--- config.mk ---
export PLATFORM = ihp-sg13g2
export DESIGN_NAME = cam_stream_tx_flat
export DESIGN_NICKNAME = d
export VERILOG_FILES = /design/src/rtl/cam_stream_tx_pkg.sv /design/src/rtl/cam_stream_tx_if.sv /design/src/rtl/cam_stream_tx_timing_gen.sv /design/src/rtl/cam_stream_tx.sv /design/src/flat_wrapper.sv
export SDC_FILE = /design/constraint.sdc
export NUM_CORES = 1
export LEC_CHECK = 0
export BUFFER_PORTS_ARGS = -buffer_cell sg13g2_buf_2
export CAP_MARGIN = 10
export CORE_MARGIN = 25
export CORE_UTILIZATION = 64
export DETAILED_ROUTE_END_ITERATION = 7
export GPL_TIMING_DRIVEN = 0
export HOLD_SLACK_MARGIN = 0.02
export PLACE_DENSITY = 0.94
export REMOVE_ABC_BUFFERS = 1
export SLEW_MARGIN = 20
export SYNTH_ARGS = -nofsm -noshare
export SYNTH_HDL_FRONTEND = slang
export SYNTH_HIERARCHICAL = 1
export SYNTH_SLANG_ARGS = --single-unit
--- constraint.sdc ---
create_clock -name Clk -period 3.61 [get_ports Clk]
set_clock_uncertainty 0.1 [all_clocks]
set_input_delay 0.722 -clock Clk [delete_from_list [all_inputs] [get_ports Clk]]
set_output_delay 0.722 -clock Clk [all_outputs]
set_load 0.02 [all_outputs]
--- src/rtl/cam_stream_tx_pkg.sv ---
// Shared types and default timing for the camera stream transmitter.
// The frame FSM state enum lives here so the top, the timing generator and
// any checker bound to the debug state port all agree on one encoding.
package cam_pkg;

    // Frame phases, in the order a frame walks through them.
    typedef enum logic [2:0] {
        ST_IDLE   = 3'd0,
        ST_VSYNC  = 3'd1,
        ST_VBP    = 3'd2,
        ST_LINE   = 3'd3,
        ST_HBLANK = 3'd4,
        ST_VFP    = 3'd5
    } cam_state_t;

    // Default VGA-like timing, all counted in Cam_pclk periods or lines.
    localparam int DEF_H_ACTIVE    = 640;
    localparam int DEF_V_ACTIVE    = 480;
    localparam int DEF_H_BLANK     = 144;
    localparam int DEF_VSYNC_LINES = 3;
    localparam int DEF_VBP_LINES   = 17;
    localparam int DEF_VFP_LINES   = 10;

    // Fixed bus widths towards the pixel source and the camera pins.
    localparam int PIX_ADDR_W = 19;
    localparam int PIX_W      = 16;
    localparam int BYTE_W     = 8;

    // Elaboration-time maximum, used to size the shared phase counter.
    function automatic int max_int(input int a, input int b);
        return (a > b) ? a : b;
    endfunction

endpackage

--- src/rtl/cam_stream_tx_if.sv ---
// Pixel-source read port plus the parallel camera output pins.
//
// Read port semantics (strobe, no back-pressure): Pix_rd_en is high for
// exactly one Clk with Pix_rd_addr valid in that same Clk; the source must
// present the addressed word on Pix_data during the following Clk, where the
// transmitter samples it. There is no ready; the source is assumed to always
// keep up. The camera pins are a free-running output with no handshake.
interface cam_stream_tx_if;
    import cam_pkg::*;

    logic                  Pix_rd_en;
    logic [PIX_ADDR_W-1:0] Pix_rd_addr;
    logic [PIX_W-1:0]      Pix_data;
    logic                  Cam_pclk;
    logic                  Cam_vsync;
    logic                  Cam_href;
    logic [BYTE_W-1:0]     Cam_data;

    // Transmitter side: drives the read strobe and the camera pins.
    modport master (
        output Pix_rd_en,
        output Pix_rd_addr,
        input  Pix_data,
        output Cam_pclk,
        output Cam_vsync,
        output Cam_href,
        output Cam_data
    );

    // Pixel source / camera receiver side.
    modport slave (
        input  Pix_rd_en,
        input  Pix_rd_addr,
        output Pix_data,
        input  Cam_pclk,
        input  Cam_vsync,
        input  Cam_href,
        input  Cam_data
    );

endinterface

--- src/rtl/cam_stream_tx_timing_gen.sv ---
// Timing generator: Cam_pclk phase, the per-phase period (byte) counter and
// the line counter. It does not decide where the frame goes next; it only
// reports where the current phase ends, and exposes next-cycle counter
// values so the top can register its outputs for the period about to start.
module cam_timing_gen
    import cam_pkg::*;
#(
    parameter int VSYNC_LEN  = DEF_VSYNC_LINES * (2 * DEF_H_ACTIVE + DEF_H_BLANK),
    parameter int VBP_LEN    = DEF_VBP_LINES * (2 * DEF_H_ACTIVE + DEF_H_BLANK),
    parameter int LINE_LEN   = 2 * DEF_H_ACTIVE,
    parameter int HBLANK_LEN = DEF_H_BLANK,
    parameter int VFP_LEN    = DEF_VFP_LINES * (2 * DEF_H_ACTIVE + DEF_H_BLANK),
    parameter int CNT_W      = 15,
    parameter int LINE_W     = 9
) (
    input  logic              Clk,
    input  logic              Reset,
    input  cam_state_t        state_q,
    output logic              pclk,
    output logic              fall,
    output logic              phase_end,
    output logic [CNT_W-1:0]  cnt_d,
    output logic [LINE_W-1:0] line_q,
    output logic [LINE_W-1:0] line_d
);

    logic             pclk_q;
    logic             busy;
    logic [CNT_W-1:0] cnt_q;
    logic [CNT_W-1:0] len_m1;

    assign busy = (state_q != ST_IDLE);
    assign pclk = pclk_q;
    // Every period boundary is the Clk edge on which pclk goes high -> low.
    assign fall = busy && pclk_q;

    // Length of the current phase minus one, in Cam_pclk periods.
    always_comb begin
        len_m1 = '0;
        case (state_q)
            ST_VSYNC:  len_m1 = CNT_W'(VSYNC_LEN - 1);
            ST_VBP:    len_m1 = CNT_W'(VBP_LEN - 1);
            ST_LINE:   len_m1 = CNT_W'(LINE_LEN - 1);
            ST_HBLANK: len_m1 = CNT_W'(HBLANK_LEN - 1);
            ST_VFP:    len_m1 = CNT_W'(VFP_LEN - 1);
            default:   len_m1 = '0;
        endcase
    end

    assign phase_end = fall && (cnt_q == len_m1);

    // Period counter restarts at every phase boundary; it never wraps inside
    // a phase because it is cleared exactly at the phase's last period.
    always_comb begin
        cnt_d = cnt_q;
        if (!busy) begin
            cnt_d = '0;
        end else if (fall) begin
            cnt_d = phase_end ? '0 : cnt_q + 1'b1;
        end
    end

    // Lines sent this frame: cleared before the active region, bumped as
    // each active line finishes.
    always_comb begin
        line_d = line_q;
        if (state_q == ST_IDLE || state_q == ST_VSYNC) begin
            line_d = '0;
        end else if (state_q == ST_LINE && phase_end) begin
            line_d = line_q + 1'b1;
        end
    end

    // pclk toggles every Clk while a frame is running, parked low otherwise.
    always_ff @(posedge Clk or posedge Reset) begin
        if (Reset) begin
            pclk_q <= 1'b0;
        end else begin
            pclk_q <= busy ? ~pclk_q : 1'b0;
        end
    end

    // Counter registers.
    always_ff @(posedge Clk or posedge Reset) begin
        if (Reset) begin
            cnt_q  <= '0;
            line_q <= '0;
        end else begin
            cnt_q  <= cnt_d;
            line_q <= line_d;
        end
    end

endmodule

--- src/rtl/cam_stream_tx.sv ---
// Camera stream transmitter: reads RGB565 pixels from a one-cycle-latency
// source and serialises them as an 8-bit DVP-style stream with vsync/href,
// Cam_pclk at Clk/2. All camera pins update only on the Clk edge that drives
// Cam_pclk low, so a receiver sampling on the rising edge sees stable data.
module cam_stream_tx
    import cam_pkg::*;
#(
    parameter int H_ACTIVE    = DEF_H_ACTIVE,
    parameter int V_ACTIVE    = DEF_V_ACTIVE,
    parameter int H_BLANK     = DEF_H_BLANK,
    parameter int VSYNC_LINES = DEF_VSYNC_LINES,
    parameter int VBP_LINES   = DEF_VBP_LINES,
    parameter int VFP_LINES   = DEF_VFP_LINES
) (
    input  logic            Clk,
    input  logic            Reset,
    input  logic            Run,
    cam_stream_tx_if.master bus,
    output logic            Frame_done,
    output logic            Busy,
    output cam_state_t      Dbg_state
);

    localparam int LT         = 2 * H_ACTIVE + H_BLANK;
    localparam int VSYNC_LEN  = VSYNC_LINES * LT;
    localparam int VBP_LEN    = VBP_LINES * LT;
    localparam int LINE_LEN   = 2 * H_ACTIVE;
    localparam int HBLANK_LEN = H_BLANK;
    localparam int VFP_LEN    = VFP_LINES * LT;
    localparam int MAX_LEN    = max_int(max_int(max_int(VSYNC_LEN, VBP_LEN),
                                                max_int(LINE_LEN, HBLANK_LEN)),
                                        VFP_LEN);
    localparam int CNT_W      = $clog2(MAX_LEN + 1);
    localparam int LINE_W     = $clog2(V_ACTIVE + 1);
    localparam int NPIX       = H_ACTIVE * V_ACTIVE;
    localparam int PIX_IDX_W  = $clog2(NPIX + 1);

    cam_state_t state_q;
    cam_state_t state_d;

    logic              pclk;
    logic              fall;
    logic              phase_end;
    logic [CNT_W-1:0]  cnt_d;
    logic [LINE_W-1:0] line_q;
    logic [LINE_W-1:0] line_d;

    logic              start;
    logic              upd;
    logic              fetch;
    logic              fetch_go;
    logic [BYTE_W-1:0] data_d;

    logic                  vsync_q;
    logic                  href_q;
    logic [BYTE_W-1:0]     data_q;
    logic                  rd_en_q;
    logic [PIX_ADDR_W-1:0] rd_addr_q;
    logic                  rd_pend_q;
    logic [BYTE_W-1:0]     pix_lo_q;
    logic [PIX_IDX_W-1:0]  pix_idx_q;
    logic                  done_q;

    cam_timing_gen #(
        .VSYNC_LEN  (VSYNC_LEN),
        .VBP_LEN    (VBP_LEN),
        .LINE_LEN   (LINE_LEN),
        .HBLANK_LEN (HBLANK_LEN),
        .VFP_LEN    (VFP_LEN),
        .CNT_W      (CNT_W),
        .LINE_W     (LINE_W)
    ) u_timing (
        .Clk       (Clk),
        .Reset     (Reset),
        .state_q   (state_q),
        .pclk      (pclk),
        .fall      (fall),
        .phase_end (phase_end),
        .cnt_d     (cnt_d),
        .line_q    (line_q),
        .line_d    (line_d)
    );

    // A new Cam_pclk period starts either on a falling pclk edge or on the
    // edge that leaves IDLE (pclk is already low there).
    assign start = (state_q == ST_IDLE) && Run;
    assign upd   = start || fall;

    // Next frame phase; Run is only looked at in IDLE and at the end of VFP,
    // so dropping it mid-frame never truncates a frame.
    always_comb begin
        state_d = state_q;
        case (state_q)
            ST_IDLE:   if (Run)       state_d = ST_VSYNC;
            ST_VSYNC:  if (phase_end) state_d = ST_VBP;
            ST_VBP:    if (phase_end) state_d = ST_LINE;
            ST_LINE:   if (phase_end) state_d = ST_HBLANK;
            ST_HBLANK: if (phase_end) state_d = (line_q < LINE_W'(V_ACTIVE)) ? ST_LINE : ST_VFP;
            ST_VFP:    if (phase_end) state_d = Run ? ST_VSYNC : ST_IDLE;
            default:   state_d = ST_IDLE;
        endcase
    end

    // Outputs for the period about to start. A pixel is fetched in the
    // period just before its high byte: the last period ahead of a line, and
    // each odd (low-byte) period of a line except the final one.
    always_comb begin
        fetch    = 1'b0;
        fetch_go = 1'b0;
        data_d   = '0;
        case (state_d)
            ST_VBP:    fetch = (cnt_d == CNT_W'(VBP_LEN - 1));
            ST_LINE:   fetch = cnt_d[0] && (cnt_d < CNT_W'(LINE_LEN - 1));
            ST_HBLANK: fetch = (cnt_d == CNT_W'(HBLANK_LEN - 1)) &&
                               (line_d < LINE_W'(V_ACTIVE));
            default:   fetch = 1'b0;
        endcase
        fetch_go = upd && fetch;
        // High byte straight off the source bus (it is valid on exactly this
        // edge); low byte from the word captured on that same edge earlier.
        if (state_d == ST_LINE) begin
            data_d = cnt_d[0] ? pix_lo_q : bus.Pix_data[15:8];
        end
    end

    // Frame FSM state register.
    always_ff @(posedge Clk or posedge Reset) begin
        if (Reset) begin
            state_q <= ST_IDLE;
        end else begin
            state_q <= state_d;
        end
    end

    // Pixel fetch: strobe, address, and capture of the returned word.
    always_ff @(posedge Clk or posedge Reset) begin
        if (Reset) begin
            rd_en_q   <= 1'b0;
            rd_addr_q <= '0;
            rd_pend_q <= 1'b0;
            pix_lo_q  <= '0;
            pix_idx_q <= '0;
        end else begin
            rd_en_q   <= fetch_go;
            rd_pend_q <= rd_en_q;
            if (rd_pend_q) begin
                pix_lo_q <= bus.Pix_data[7:0];
            end
            if (fetch_go) begin
                rd_addr_q <= PIX_ADDR_W'(pix_idx_q);
                pix_idx_q <= pix_idx_q + 1'b1;
            end else if (state_q == ST_IDLE || state_q == ST_VSYNC) begin
                pix_idx_q <= '0;
            end
        end
    end

    // Camera pins, updated only at period starts; Frame_done as a pulse.
    always_ff @(posedge Clk or posedge Reset) begin
        if (Reset) begin
            vsync_q <= 1'b0;
            href_q  <= 1'b0;
            data_q  <= '0;
            done_q  <= 1'b0;
        end else begin
            if (upd) begin
                vsync_q <= (state_d == ST_VSYNC);
                href_q  <= (state_d == ST_LINE);
                data_q  <= data_d;
            end
            done_q <= (state_q == ST_VFP) && phase_end;
        end
    end

    assign bus.Cam_pclk    = pclk;
    assign bus.Cam_vsync   = vsync_q;
    assign bus.Cam_href    = href_q;
    assign bus.Cam_data    = data_q;
    assign bus.Pix_rd_en   = rd_en_q;
    assign bus.Pix_rd_addr = rd_addr_q;
    assign Frame_done      = done_q;
    assign Busy            = (state_q != ST_IDLE);
    assign Dbg_state       = state_q;

endmodule

--- src/flat_wrapper.sv ---
// flat-port wrapper written by rule: the top's interface ports become plain ports
module cam_stream_tx_flat import cam_pkg::*;
#(
    parameter int H_ACTIVE    = DEF_H_ACTIVE,
    parameter int V_ACTIVE    = DEF_V_ACTIVE,
    parameter int H_BLANK     = DEF_H_BLANK,
    parameter int VSYNC_LINES = DEF_VSYNC_LINES,
    parameter int VBP_LINES   = DEF_VBP_LINES,
    parameter int VFP_LINES   = DEF_VFP_LINES
)
  (Clk, Reset, Run, Frame_done, Busy, Dbg_state, bus_Pix_rd_en, bus_Pix_rd_addr, bus_Pix_data, bus_Cam_pclk, bus_Cam_vsync, bus_Cam_href, bus_Cam_data);
  cam_stream_tx_if bus_i ();
  input  logic Clk;
  input  logic Reset;
  input  logic Run;
  output logic Frame_done;
  output logic Busy;
  output cam_state_t Dbg_state;
  output wire logic [$bits(bus_i.Pix_rd_en)-1:0] bus_Pix_rd_en;
  output wire logic [$bits(bus_i.Pix_rd_addr)-1:0] bus_Pix_rd_addr;
  input wire logic [$bits(bus_i.Pix_data)-1:0] bus_Pix_data;
  output wire logic [$bits(bus_i.Cam_pclk)-1:0] bus_Cam_pclk;
  output wire logic [$bits(bus_i.Cam_vsync)-1:0] bus_Cam_vsync;
  output wire logic [$bits(bus_i.Cam_href)-1:0] bus_Cam_href;
  output wire logic [$bits(bus_i.Cam_data)-1:0] bus_Cam_data;
  assign bus_Pix_rd_en = bus_i.Pix_rd_en;
  assign bus_Pix_rd_addr = bus_i.Pix_rd_addr;
  assign bus_i.Pix_data = bus_Pix_data;
  assign bus_Cam_pclk = bus_i.Cam_pclk;
  assign bus_Cam_vsync = bus_i.Cam_vsync;
  assign bus_Cam_href = bus_i.Cam_href;
  assign bus_Cam_data = bus_i.Cam_data;
  cam_stream_tx #(.H_ACTIVE(H_ACTIVE), .V_ACTIVE(V_ACTIVE), .H_BLANK(H_BLANK), .VSYNC_LINES(VSYNC_LINES), .VBP_LINES(VBP_LINES), .VFP_LINES(VFP_LINES)) u_core (.Clk(Clk), .Reset(Reset), .Run(Run), .bus(bus_i), .Frame_done(Frame_done), .Busy(Busy), .Dbg_state(Dbg_state));
endmodule
==> run summary <==
outcome - complete, but fails checks
failing checks - max-fanout violations
Max clock buf depth - 2
Switching Fraction - 17.19%
routability congestion estimate - 0.4870
crit share post-route - 93.33%
net switching power - 0.0003622 W
Vias/cell - 7.102
clk sink count - 87
fill cell count - 542
worst path required time - 3.73 ns
total grt overflow - 0
total number of vias - 4,609
wire length on Metal3 - 7125 um
Final Non-Filler Cells - 649
hpwl dp - 13,790 um
crit path max fanout - 8
Synth Flop Type - dfrbpq_1
number of global-route vias before repair - 4,460
final worst path period need - 3.369 ns
final worst slack - 0.2409 ns
drt drc - 0
Avg Cell Area, Syn - 16.87 um2
Worst setup EP type - flip-flop
Metal2 WL - 10,150 um
iteration count of the initial detailed-routing pass - 5
Tapcells - 0
max-slew violations - 0
Layout Nets - 661
Reg2Reg Depth - 20
WHS - 0.1147 ns
Comb pwr share - 6.4%
first-pass GRT wire length - 29,840 um
Synth cell types - 35
Flop pwr share - 65.1%
Hold Path Class - reg -> reg
Clock Power Share - 28.4%
RSZ-0062 raised after global routing - no
# IOs - 55
Max Fclk - 296.8 MHz
max-fanout violation count - 1
Skew-Pair Late Insertion Delay - 0.34 ns
antenna cells - 0
CTS Buf Count - 17
max cap viols - 0
die area - 28,410 um2
routed wl Metal4 - 1385 um
WP data arrival - 3.48 ns
Syn Std Cell Area - 8994 um2
register area - 4262 um2
Leakage Power - 274.9 nW
Yosys reg bits - 87
Die Ht - 168.5 um
largest net degree at the start of global routing - 17
drt wl/cell - 28.78 um
core region area - 13,390 um2
pre-CTS setup slack - -0.1080 ns
Crit Path Category - reg -> reg
CTS root buffer - buf_4
Seq/Total Area, Yosys - 47.39%
Hold Path Stages - 0
Chip Width - 168.5 um
CP startpoint kind - flip-flop
worst rel slew slack - 73.47%
ANT nets after route - 0
Initial Utilization - 67.17%
CTS clk-pin slew, worst paths - 0.04 ns
port bufs - 54
share of cells above drive strength 1 - 14.64%
Int Pwr - 0.001745 W
violation count after the first detailed-routing iteration - 528
area delta synth->final - 12.33%
CTS tree - built
placed cell count - 622
cells after synthesis - 533
Max IR drop VDD - 4.567 mV
power per cell area - 208.6 nW/um2
# setup viols final - 0
Total Power - 0.002107 W
Syn. warnings - 5
Final Hold Viols - 0
aggregate global-route resource usage - 8.976%
Worst Tran Pin Value - 0.6651 ns
area of the multi-input gates - 4195 um2
final wirelength - 18,680 um
CTS H-tree lvls - 4
Std-Cell Rows - 30
initial antenna violation count - 0
[layer usage]
| layer | global-route usage (%) | vias to the layer above | share of wire, % |
|---|---|---|---|
| Metal4 | 0.6633 | 4 | 7.4 |
| Metal5 | 0 | - | 0.12 |
| Metal1 | - | 2166 | - |
| Metal2 | 25.25 | 2180 | 54 |
| Metal3 | 11.67 | 259 | 38 |
[Yosys cell counts (all sizes together) (12+ instances only)]
cell	number	area share (%)
dfrbpq	87	47
and2	24	2.4
nor2b	14	1.6
o21ai	45	4.5
nand2	22	1.8
buf	29	3.7
a21oi	14	1.4
nor2	52	4.2
or4	17	2.7
nor3	12	1.6
inv	40	2.5
nand4	17	2.1
mux2	49	9.9
nand3	33	3.3
[metrics by stage]
step	cell area [um2]	utilization, %	TNS, ns
2_1_floorplan	8658	-	-40.84
3_3_place_gp	9148	68.32	-79.99
3_5_place_dp	9613	71.79	-0.7181
4_1_cts	10060	75.14	0
5_1_grt	10100	75.45	0
6_report	10100	75.45	0
[registers in the layout, indices dropped and copies added (netlist names)]
| register | cells |
|---|---|
| u_core/rd_pend_q | 1 |
| u_core/bus.Cam_data | 8 |
| u_core/u_timing/line_q | 9 |
| u_core/bus.Pix_rd_en | 1 |
| u_core/pix_lo_q | 8 |
| u_core/pix_idx_q | 19 |
| u_core/Frame_done | 1 |
| u_core/Dbg_state | 3 |
| u_core/bus.Pix_rd_addr | 19 |
| u_core/u_timing/cnt_q | 15 |
| u_core/bus.Cam_href | 1 |
| u_core/u_timing/pclk | 1 |
| u_core/bus.Cam_vsync | 1 |
[area by class of cell]
type | count | share of cell area (%)
inverter | 40 | 2.209
clock inverter | 9 | 0.4849
clock buffer | 17 | 3.879
timing repair buffer | 119 | 9.716
sequential | 87 | 42.19
multi-input combinational | 377 | 41.52
[power groups by stage]
stage | combinational, W | clock [W] | sequential [W]
after floorplan | 0.0000923 | 0 | 0.00138
after global placement | 0.000120 | 0 | 0.00138
after detailed placement | 0.000131 | 0 | 0.00139
after CTS | 0.000133 | 0.000608 | 0.00137
after global routing | 0.000152 | 0.000649 | 0.00138
final | 0.000136 | 0.000599 | 0.00137
[placed cells by master, fill, tap and decap left out, types with 5 or more instances in the layout]
cell,instances
dfrbpq_1,87
buf_2,61
buf_1,57
nor2_1,51
mux2_1,49
inv_1,48
o21ai_1,45
nand3_1,33
and2_1,24
nand2_1,21
nand4_1,17
or4_1,17
buf_8,16
a21oi_1,14
a22oi_1,11
xnor2_1,11
nor2b_1,9
nand2b_1,8
nor4_1,8
nor3_1,7
xor2_1,7
and3_1,6
nor2b_2,5
a21o_1,5
nor3_2,5
[worst max-delay path, stage by stage (launching register included)]
cell and delay [ns]:
dfrbpq_1 0.18, buf_1 0.17, buf_2 0.17, nor2b_2 0.16, mux2_1 0.12, a221oi_1 0.11
or4_1 0.22, buf_1 0.15, buf_4 0.14, nor4_2 0.17, mux2_1 0.20, and4_1 0.11
nor4_1 0.12, nand4_1 0.15, a221oi_1 0.18, buf_1 0.14, buf_2 0.15, nor2_2 0.06
buf_2 0.15, inv_4 0.08, mux2_1 0.17
[worst paths after layout]
| kind | startpoint | slack [ns] | to |
|---|---|---|---|
| min reg2reg | u_core/bus.Pix_rd_en | 0.11 | u_core/rd_pend_q |
| max | u_core/Dbg_state[1] | 0.24 | u_core/pix_idx_q[8] |
| min in group asynchronous | Reset | 0.71 | u_core/u_timing/line_q[2] |
| max in group asynchronous | Reset | 2.08 | u_core/bus.Pix_rd_addr[14] |
| max reg2reg | u_core/Dbg_state[1] | 0.24 | u_core/pix_idx_q[8] |
| min | u_core/bus.Pix_rd_en | 0.11 | u_core/rd_pend_q |
[logic make-up after synthesis]
kind of cell | Yosys count | synth area share (%)
and+or+nand+nor | 231 | 24.98
DFF | 87 | 47.39
AOI/OAI and AO/OA | 79 | 8.630
buffers and inverters | 69 | 6.214
muxes | 49 | 9.885
xor gates and xnor gates | 18 | 2.905
[timing repair]
item,4_1_cts,5_1_grt
hold buffers,0,0
resized for setup,4,7
cloned,0,0
pin swaps,0,1
setup buffers,0,2
setup endpoints to repair,27,37
(Power assumes the default switching activity.)
